--- src/rtl/cam_frame_writer.sv ---
// cam_frame_writer
//   Write-side front end of the VGA frame buffer. Takes a camera RGB565 byte
//   stream (vsync / href / byte strobe, already synchronous to clk), reduces
//   each pixel to RGB111 by keeping the MSB of every channel, and writes the
//   pixels row-major into the buffer RAM write port. One frame of
//   CAM_SCREEN_X x CAM_SCREEN_Y pixels is stored per vsync period; surplus
//   pixels on a line and surplus lines in a frame are dropped.
//
// Ports
//   clk         system clock, the only clock
//   rst         synchronous, active-high reset
//   cam_vsync   frame sync, high between frames
//   cam_href    line valid, high while a line's bytes arrive
//   cam_de      one-cycle strobe per valid cam_data byte
//   cam_data    pixel byte: first {R[4:0],G[5:3]}, second {G[2:0],B[4:0]}
//   addr_in     buffer write address (held between writes)
//   data_in     buffer write data, RGB111 with R in bit 2 (held between writes)
//   regwrite    buffer write enable, one pulse per stored pixel
//   frame_done  one-cycle pulse when a captured frame is closed by vsync
module cam_frame_writer #(
  parameter int AW           = 8,
  parameter int DW           = 3,
  parameter int CAM_SCREEN_X = 16,
  parameter int CAM_SCREEN_Y = 12
) (
  input  logic          clk,
  input  logic          rst,
  input  logic          cam_vsync,
  input  logic          cam_href,
  input  logic          cam_de,
  input  logic [7:0]    cam_data,
  output logic [AW-1:0] addr_in,
  output logic [DW-1:0] data_in,
  output logic          regwrite,
  output logic          frame_done
);

  typedef enum logic [1:0] {
    IDLE   = 2'd0,
    SYNC   = 2'd1,
    ACTIVE = 2'd2
  } state_t;

  state_t        state, state_nxt;
  logic [AW-1:0] x, y;
  logic          phase;
  logic [7:0]    byte0;
  logic          vsync_d, href_d;

  // Edge detection against the previous cycle's sampled inputs.
  logic vs_rise, vs_fall, href_fall;
  assign vs_rise   =  cam_vsync & ~vsync_d;
  assign vs_fall   = ~cam_vsync &  vsync_d;
  assign href_fall = ~cam_href  &  href_d;

  // FSM control decoded in the comb process.
  logic clr_cnt;   // start of a new frame: clear x, y, phase
  logic fd_nxt;    // frame_done for the next cycle
  logic capture;   // byte accepted this cycle

  always_comb begin
    state_nxt = state;
    clr_cnt   = 1'b0;
    fd_nxt    = 1'b0;
    capture   = 1'b0;
    case (state)
      IDLE: begin
        if (vs_rise) state_nxt = SYNC;
      end
      SYNC: begin
        if (vs_fall) begin
          clr_cnt   = 1'b1;
          state_nxt = ACTIVE;
        end
      end
      ACTIVE: begin
        if (vs_rise) begin
          // Closing the frame takes priority over any byte on the same
          // cycle; a half pixel is lost because phase is cleared on vs_fall.
          fd_nxt    = 1'b1;
          state_nxt = SYNC;
        end else begin
          capture = cam_de & cam_href;
        end
      end
      default: state_nxt = IDLE;
    endcase
  end

  always_ff @(posedge clk) begin
    if (rst) state <= IDLE;
    else     state <= state_nxt;
  end

  // Pixel completion and window test. The window test uses int arithmetic
  // so that CAM_SCREEN_X / CAM_SCREEN_Y need not fit the AW-bit counters.
  logic px_done, in_win;
  assign px_done = capture & phase;
  assign in_win  = (int'(x) < CAM_SCREEN_X) && (int'(y) < CAM_SCREEN_Y);

  // Full-width address product, truncated to AW when registered.
  logic [31:0] wr_addr_full;
  assign wr_addr_full = 32'(int'(x) + int'(y) * CAM_SCREEN_X);

  // RGB565 -> RGB111: R msb from byte0[7], G msb from byte0[2],
  // B msb from the second byte's bit 4.
  logic [2:0] rgb;
  assign rgb = {byte0[7], byte0[2], cam_data[4]};

  always_ff @(posedge clk) begin
    if (rst) begin
      addr_in    <= '0;
      data_in    <= '0;
      regwrite   <= 1'b0;
      frame_done <= 1'b0;
      x          <= '0;
      y          <= '0;
      phase      <= 1'b0;
      byte0      <= '0;
      vsync_d    <= 1'b0;
      href_d     <= 1'b0;
    end else begin
      vsync_d    <= cam_vsync;
      href_d     <= cam_href;
      regwrite   <= 1'b0;
      frame_done <= fd_nxt;

      if (clr_cnt) begin
        x     <= '0;
        y     <= '0;
        phase <= 1'b0;
      end else if (state == ACTIVE && !vs_rise) begin
        if (capture) begin
          if (!phase) begin
            byte0 <= cam_data;
            phase <= 1'b1;
          end else begin
            phase <= 1'b0;
            // Out-of-window pixels are dropped; x stops at CAM_SCREEN_X.
            if (in_win) begin
              addr_in  <= wr_addr_full[AW-1:0];
              data_in  <= DW'(rgb);
              regwrite <= 1'b1;
              x        <= x + 1'b1;
            end
          end
        end

        if (href_fall) begin
          // Dangling first byte is discarded. Only lines that delivered at
          // least one complete pixel advance y; y saturates so that extra
          // lines stay outside the window.
          phase <= 1'b0;
          if (x != '0 || px_done) begin
            x <= '0;
            if (int'(y) < CAM_SCREEN_Y) y <= y + 1'b1;
          end
        end
      end
    end
  end

  // Bits that the RGB111 reduction deliberately throws away.
  logic unused_bits;
  assign unused_bits = ^{byte0[6:3], byte0[1:0], wr_addr_full[31:AW]};

endmodule

--- config.mk ---
export PLATFORM = asap7
export DESIGN_NAME = cam_frame_writer
export DESIGN_NICKNAME = d
export VERILOG_FILES = /design/src/rtl/cam_frame_writer.sv
export SDC_FILE = /design/constraint.sdc
export NUM_CORES = 1
export LEC_CHECK = 0
export ABC_AREA = 1
export BUFFER_PORTS_ARGS = -buffer_cell BUFx2_ASAP7_75t_R
export CAP_MARGIN = 20
export CORE_UTILIZATION = 45
export CORNER = TC
export CTS_CLUSTER_SIZE = 8
export DETAILED_ROUTE_END_ITERATION = 12
export PLACE_DENSITY_LB_ADDON = 0.3
export SYNTH_ARGS = -nofsm -noshare
export SYNTH_HDL_FRONTEND = slang
export SYNTH_SLANG_ARGS = --single-unit
--- constraint.sdc ---
# times in ps, capacitances in fF
create_clock -name clk -period 730 [get_ports clk]
set_input_delay 146 -clock clk [delete_from_list [all_inputs] [get_ports clk]]
set_output_delay 146 -clock clk [all_outputs]
set_load 5 [all_outputs]
==> qor.csv, run 1 <==
metric,value,unit
worstSetupStartpointType,primary input,
final_common_cell,DFFHQNx1,
fmax,3.279,GHz
syn_area_per_cell,0.1353,um^2
leakagePower,25.84,nW
tightestPinTransition,89.28,ps
synth-seq-cells,36,
root_buffer,BUFx2,
fin_nets,227,
die_h,9.517,um
endpoint_kind,register,
gp_congestion,0.4881,
cpPeakStageDelay,35,ps
cts_hold_buf,0,
rsz0062_at_grt,false,
wl_m4,24,um
core,54.33,um^2
fin_setup_tns,0,ps
crit_top_cell,NAND2x1,
hold_violations,0,
dp_hpwl,275.9,um
synth.yosys.warnings,1,
post-cts-setup-buffers,0,
yosys.cell_types.count,29,
start_util,46.81,%
required,770,ps
hold_depth,1,
routed-wl-m3,172,um
clock_latency,53,ps
critical_path.cell_chain,BUFx2 -> NAND2x1 -> AND3x4 -> NAND2x2 -> NOR2x2 -> INVx2 -> NAND2x1 -> AND3x2,
synth_largest_area_cell,DFFHQNx1,
hp-class,reg2reg,
peakVddDrop,0.0007901,V
grt_use_total,5.444,%
synthCells,188,
route.vias.total,1501,
postLayoutSetupSlackWorst,425.1,ps
reg2reg_depth,9,
synth.cell_area,25.43,um^2
wl,354,um
place_ws,365.4,ps
htreeDepth,2,
maxCapViolCount,0,
tritoncts,built,
fin_cells,267,
num_rows,27,
clock_path_buffers,2,
grt_max_degree,14,
post_drt_wl_per_cell,1.326,um
cp_max_fo,13,
grt_pass1_wl,632,um
finalCritPeriodShare,41.77,%
drive_gt1_share,32.86,%
dieArea,90.57,um^2
slew_viol_final,0,
cts_resized,0,
relSlewSlack,72.10,%
mostFrequentLayoutCells,"DFFHQNx1, INVx1, BUFx2",
drcViolationCount,0,
gr-total-overflow,0,
die_w,9.517,um
slowest_stage,AND3x4,
setup_violations,0,
routedLengthm2,144,um
antenna_cells,0,
netlist_top_cells_area,"DFFHQNx1, AOI21x1, NAND2x1",
synth_top_area_share,41.28,%
first_pass_iters,2,
dp.cells,259,
power_density,3229,nW/um^2
period_minus_slack,304.9,ps
synth_fp_nets,203,
fin_skew,5.337,ps
clkTransAtPathRegs,38,ps
status,"complete, no violations",
port_buffers,20,
ios,26,
grt_pass1_vias,1498,
cts_made_buffers,5,
yosysSeqAreaShare,41.28,%
critPathArrivalTime,344,ps
crit_type,in2reg,
viasPerCell,5.622,
syn2layout_area_growth,13.01,%
first_iter_violations,11,
postRouteAntennaNets,0,
cts.sinks,36,
-- area by class of cell --
cell class	count	area, um^2
timing repair buffer	20	1.458
inverter	33	1.560
sequential	36	10.50
multi-input combinational	116	13.06
fill	296	25.59
clock buffer	5	0.3645
tap	54	1.575
clock inverter	3	0.2187
-- cells by family after synthesis --
group	share of synthesized area, %
compound gates	17.09
xor+xnor	3.784
fa+ha+maj	1.606
buf+inv	7.339
flops	41.28
simple gates	28.90
-- critical path: cells and delay by family --
kind / cells / cell delay (ps)
buf+inv: 2 / 47
simple gates: 6 / 146
-- flip-flops by register name, indices dropped and copies added (netlist names), 2 cells and up --
register  cells
addr_in       8
byte0         2
data_in       3
state         2
y             8
x             8
-- per-layer routing --
layer	share of wire, %	GRT usage, %
M7	0	0
M6	0	0
M4	6.8	2.159
M5	3.4	2.255
M3	49	10.78
M2	41	11.42
-- where the power goes --
| part | internal (mW) | switching (mW) |
|---|---|---|
| clock network | 0.00870 | 0.0205 |
| logic | 0.00187 | 0.00314 |
| registers | 0.0582 | 0.000333 |
| total | 0.0687 | 0.0240 |
-- cells in the mapped netlist (all sizes together) --
library cell,instances
INV,33
AND2,5
AOI21,16
DFFHQN,36
NOR3,3
OR4,1
BUF,3
XOR2,6
AO21,10
OAI21,3
FA,2
OA21,10
AND4,2
NOR2,19
NAND3,6
NAND2,21
AND3,8
OA211,2
OR3,2
-- through the flow --
stage	instance area, um^2	utilization [%]	hold slack [ps]	power, mW
after floorplan	25.43	-	51.39	0.06511
after global placement	28.15	51.82	52.81	0.06622
after detailed placement	28.15	51.82	52.99	0.06623
after CTS	28.74	52.90	51.33	0.09357
after global routing	28.74	52.90	53.17	0.09546
final	28.74	52.90	50.65	0.09279
-- worst paths after layout --
check                                        startpoint                      end  slack, ps
worst max-delay path                          cam_vsync        x[0]$_SDFFE_PP0P_        425
worst min-delay path            addr_in[1]$_SDFFE_PP0P_  addr_in[1]$_SDFFE_PP0P_         51
worst max register to register        y[2]$_SDFFE_PP0P_        x[0]$_SDFFE_PP0P_        459
worst min register to register  addr_in[1]$_SDFFE_PP0P_  addr_in[1]$_SDFFE_PP0P_         51
Power figures use the tool's default switching activity.
==> inputs of run 2 (changes only) <==
- clock period: 730 -> 251 ps (I/O delays scaled with it)
==> run 2 against run 1 <==
  * Hold slack got worse by 38 ps
  * Die area stayed put
  * Sequential power rose to 2.9 times the previous value
  * Utilization is 5.7 points higher
  * Final area grew 11%
  * Cell count grew 11%
  * Critical endpoint is now addr_in[5]$_SDFFE_PP0P_
==> qor.csv, run 2 (same netlist as run 1, synthesis figures left out) <==
metric,value,unit
status,"complete, no violations",
syn2layout_area_growth,25.28,%
leakagePower,32.36,nW
tritoncts,built,
place_ws,2.564,ps
worst-path-buf-inv,2,
die_w,9.517,um
drcViolationCount,0,
crit_top_cell,NOR2x2,
fillers,273,
holdWs,13.00,ps
die_h,9.517,um
crit_type,reg2reg,
grt_max_degree,13,
seq_power_share,55.8,%
port_buffers,20,
fin_cells,297,
tightestPinTransition,76.42,ps
finalCritPeriodShare,98.64,%
hold_start,cam_data[4],
htreeDepth,2,
period_minus_slack,247.6,ps
root_buffer,BUFx2,
first_pass_iters,2,
cpPeakStageDelay,65,ps
p_sw_share,23.45,%
p_total,304.5,uW
combPwrFrac,5.8,%
grt_pass1_wl,644,um
power.switching,71.41,uW
cts.sinks,36,
antenna_cells,0,
worstSetupEndpoint,addr_in[5]$_SDFFE_PP0P_,
num_rows,27,
ios,26,
rr_startpoint,state[0]$_SDFFE_PP0P_,
startpoint,state[0]$_SDFFE_PP0P_,
rsz0062_at_grt,true,
postLayoutSetupSlackWorst,3.414,ps
gp_congestion,0.5119,
peakVddDrop,0.002429,V
critPathArrivalTime,289,ps
crit_cells,8,
fin_nets,257,
hp-class,in2reg,
required,292,ps
internal_power,233.1,uW
cts_hold_buf,0,
r2r_end,addr_in[5]$_SDFFE_PP0P_,
clock_latency,53,ps
setup_violations,0,
cts_made_buffers,5,
power_density,9560,nW/um^2
largestRegisters,"addr_in: 8 flops, x: 8 flops, y: 8 flops",
crit_family,simple AND/OR/NAND/NOR gates,
fin_skew,4.347,ps
hold_violations,0,
dp_hpwl,300.2,um
relSlewSlack,76.12,%
post-cts-setup-buffers,0,
clock_path_buffers,2,
grt_use_total,5.572,%
fmax,4.039,GHz
wl,376,um
maxCapViolCount,0,
postRouteAntennaNets,0,
gr-total-overflow,0,
dieArea,90.57,um^2
worstSetupStartpointType,register,
core,54.33,um^2
clkTransAtPathRegs,38,ps
dp.cells,284,
multi_input_area,13.18,um^2
slew_viol_final,0,
slowest_stage,DFFHQNx1,
r2r_slack,3,ps
first_iter_violations,6,
critical_path.cell_chain,INVx3 -> NOR2x2 -> AND3x4 -> NAND2x2 -> NOR2x2 -> BUFx6f -> AO21x1 -> AOI21x1,
final_common_cell,DFFHQNx1,
start_util,46.81,%
seqCellArea,10.50,um^2
cts_resized,0,
mostFrequentLayoutCells,"DFFHQNx1, INVx1, BUFx3",
viasPerCell,5.394,
grt_pass1_vias,1625,
drive_gt1_share,40.74,%
cp_max_fo,8,
reg2reg_depth,8,
post_drt_wl_per_cell,1.266,um
route.vias.total,1602,
clockPowerShare,38.4,%
fin_setup_tns,0,ps
endpoint_kind,register,
## run 2: how the worst min path moves through the flow
stage | endpoint | slack [ps] | cells past startpoint
2_1_floorplan | addr_in[1]$_SDFFE_PP0P_ | 51 | 1
3_3_place_gp | addr_in[1]$_SDFFE_PP0P_ | 53 | 1
3_5_place_dp | data_in[1]$_SDFFE_PP0P_ | 53 | 1
4_1_cts | data_in[0]$_SDFFE_PP0P_ | 13 | 2
5_1_grt | data_in[0]$_SDFFE_PP0P_ | 9 | 2
6_report | data_in[0]$_SDFFE_PP0P_ | 13 | 2
## run 2: power by group through the flow
stage                     logic (mW)  clock network [mW]  registers (mW)
after CTS                     0.0179               0.118           0.170
after global routing          0.0187               0.123           0.170
after detailed placement      0.0178                   0           0.178
final                         0.0178               0.117           0.170
after global placement        0.0177                   0           0.178
after floorplan               0.0115                   0           0.178
## run 2: per-layer routing
metal	routed length, um	up-vias	track usage [%]
M7	0	-	0
M3	189	57	12.13
M4	26	17	2.021
M2	146	827	10.78
M6	0	0	0
M5	13	0	2.063
M1	-	701	-
## run 2: through the flow
step                      util [%]  cell area (um^2)
final                        58.64             31.86
after global routing         58.64             31.86
after CTS                    57.78             31.39
after detailed placement     56.17             30.52
after global placement       56.17             30.52
after floorplan                  -             25.43
## run 2: cell type report
type                    instances  area share, %
clock buffers                   7          2.426
clock inverters                 1         0.3204
well taps                      54          4.943
flip-flops and latches         36          32.95
inverters                      33          4.897
multi-input cells             117          41.37
repair buffers                 49          13.09
## run 2: worst register-to-register path, stage by stage (launching register included)
cell and delay [ps]:
DFFHQNx1 65, INVx3 15, NOR2x2 16, AND3x4 34
NAND2x2 20, NOR2x2 24, BUFx6f 26, AO21x1 24
AOI21x1 13
==> inputs of run 3 (changes only) <==
- SLEW_MARGIN: default -> 10
- clock period: 251 -> 202 ps (I/O delays scaled with it)
==> run 3 against run 2 <==
  * The run now ends with setup timing unresolved
  * Combinational power is 51% higher
  * Register-to-register slack worse by 37 ps
  * Critical path depth stayed put
  * Setup slack worse by 37 ps
  * Clock power is 48% higher
  * Utilization is 5.4 points higher
  * Sequential cell count stayed put
  * Global-route usage is 0.67 points higher
  * Critical path type unchanged
  * Largest cell class unchanged
  * Largest power group unchanged
==> qor.csv, run 3 (same netlist as run 1, synthesis figures left out) <==
metric,value,unit
status,finished with violations,
failed_checks,setup timing,
maxCapViolCount,0,
fin_setup_tns,-744.4,ps
slew_viol_final,0,
route.vias.total,1708,
setup_violations,30,
endpoint_kind,register,
first_pass_iters,2,
fin_skew,4.990,ps
worstSetupStartpointType,register,
peakVddDrop,0.003506,V
required,246,ps
die_w,9.517,um
final_util,64.06,%
fin_nets,279,
cp_max_fo,5,
grt_pass1_wl,700,um
rsz0062_at_grt,true,
gp_congestion,0.4969,
drcViolationCount,0,
tritoncts,built,
gr-total-overflow,0,
fin_cells,319,
grt_use_total,6.246,%
viasPerCell,5.354,
crit_type,reg2reg,
largestRegisters,"addr_in: 8 flops, x: 8 flops, y: 8 flops",
antenna_cells,0,
first_iter_violations,26,
leakagePower,38.64,nW
drive_gt1_share,48.30,%
port_buffers,20,
tightestPinTransition,58.13,ps
postLayoutSetupSlackWorst,-34.07,ps
finalCritPeriodShare,116.9,%
dp.cells,300,
r2r_slack,-34,ps
clock_path_buffers,2,
dp_hpwl,311.7,um
critPathArrivalTime,280,ps
power_density,11810,nW/um^2
postRouteAntennaNets,0,
dieArea,90.57,um^2
clkTransAtPathRegs,37,ps
cts.sinks,36,
core,54.33,um^2
num_rows,27,
fmax,4.236,GHz
hp-class,in2reg,
die_h,9.517,um
clock_latency,55,ps
hold_violations,0,
mostFrequentLayoutCells,"BUFx3, DFFHQNx1, INVx1",
final_common_cell,BUFx3,
htreeDepth,2,
syn2layout_area_growth,36.87,%
start_util,46.81,%
relSlewSlack,81.83,%
root_buffer,BUFx2,
grt_max_degree,13,
post_drt_wl_per_cell,1.307,um
grt_pass1_vias,1672,
wl,417,um
ios,26,
cts_made_buffers,5,
period_minus_slack,236.1,ps
## run 3: changes by cell type in the layout (fill, tap and decap cells not counted), sizes merged
cell and delta:
BUF +22, AOI21 -1, NOR2 +1
## run 3: worst max-delay path: stages (launching register included)
cell	delay, ps
DFFHQNx1	65
INVx3	15
NOR2x2	16
AND3x4	30
NAND2x2	19
AOI21x1	19
BUFx6f	23
AOI21x1	12
AND3x2	27
## run 3: routing by layer
metal | part of all wire (%) | track usage [%] | up-vias | wire, um
M7 | 0 | 0 | - | 0
M6 | 0 | 0 | 0 | 0
M5 | 4.8 | 2.927 | 0 | 20
M4 | 4.3 | 2.113 | 21 | 18
M3 | 49 | 12.20 | 52 | 206
M2 | 41 | 13.34 | 892 | 171
M1 | - | - | 743 | -
## run 3: layout make-up
type / count / area, um^2
clock buffers: 7 / 1.006
clock inverters: 1 / 0.07290
fillers: 283 / 19.52
inverters: 33 / 1.633
multi-input cells: 117 / 13.63
flip-flops and latches: 36 / 10.50
well taps: 54 / 1.575
repair buffers: 71 / 6.386
## run 3: path summary, 6_finish.rpt
kind,from,endpoint,cells after the start
setup / recovery,state[0]$_SDFFE_PP0P_,x[0]$_SDFFE_PP0P_,8
hold / removal,cam_data[2],byte0[2]$_SDFFE_PP0P_,2
setup reg to reg,state[0]$_SDFFE_PP0P_,x[0]$_SDFFE_PP0P_,8
hold reg to reg,data_in[2]$_SDFFE_PP0P_,data_in[2]$_SDFFE_PP0P_,1
## run 3: where the power goes
group	leakage, nW	internal [mW]	switching, mW
combinational	29.3	0.0128	0.0141
clock	1.44	0.0968	0.0762
sequential	7.89	0.210	0.000992
total	38.6	0.320	0.0913
## run 3: repair_timing
action / in CTS / in global routing
setup buffers: 3 / 6
pin swaps: 10 / 12
hold buffers: 0 / 1
endpoints found under the hold margin: 0 / 1
setup endpoints to repair: 30 / 38
cloned: 2 / 0
resized for setup: 8 / 11
## run 3: metrics by stage
stage	area, um^2	setup slack, ps	power, mW	hold WS [ps]
final	34.80	-34.07	0.4111	11.73
after global routing	34.80	-45.53	0.4193	9.452
after CTS	33.93	-36.32	0.4118	1.196
after detailed placement	31.99	-43.26	0.2458	53.14
after global placement	31.99	-40.28	0.2457	52.63
after floorplan	25.50	-38.06	0.2353	47.44
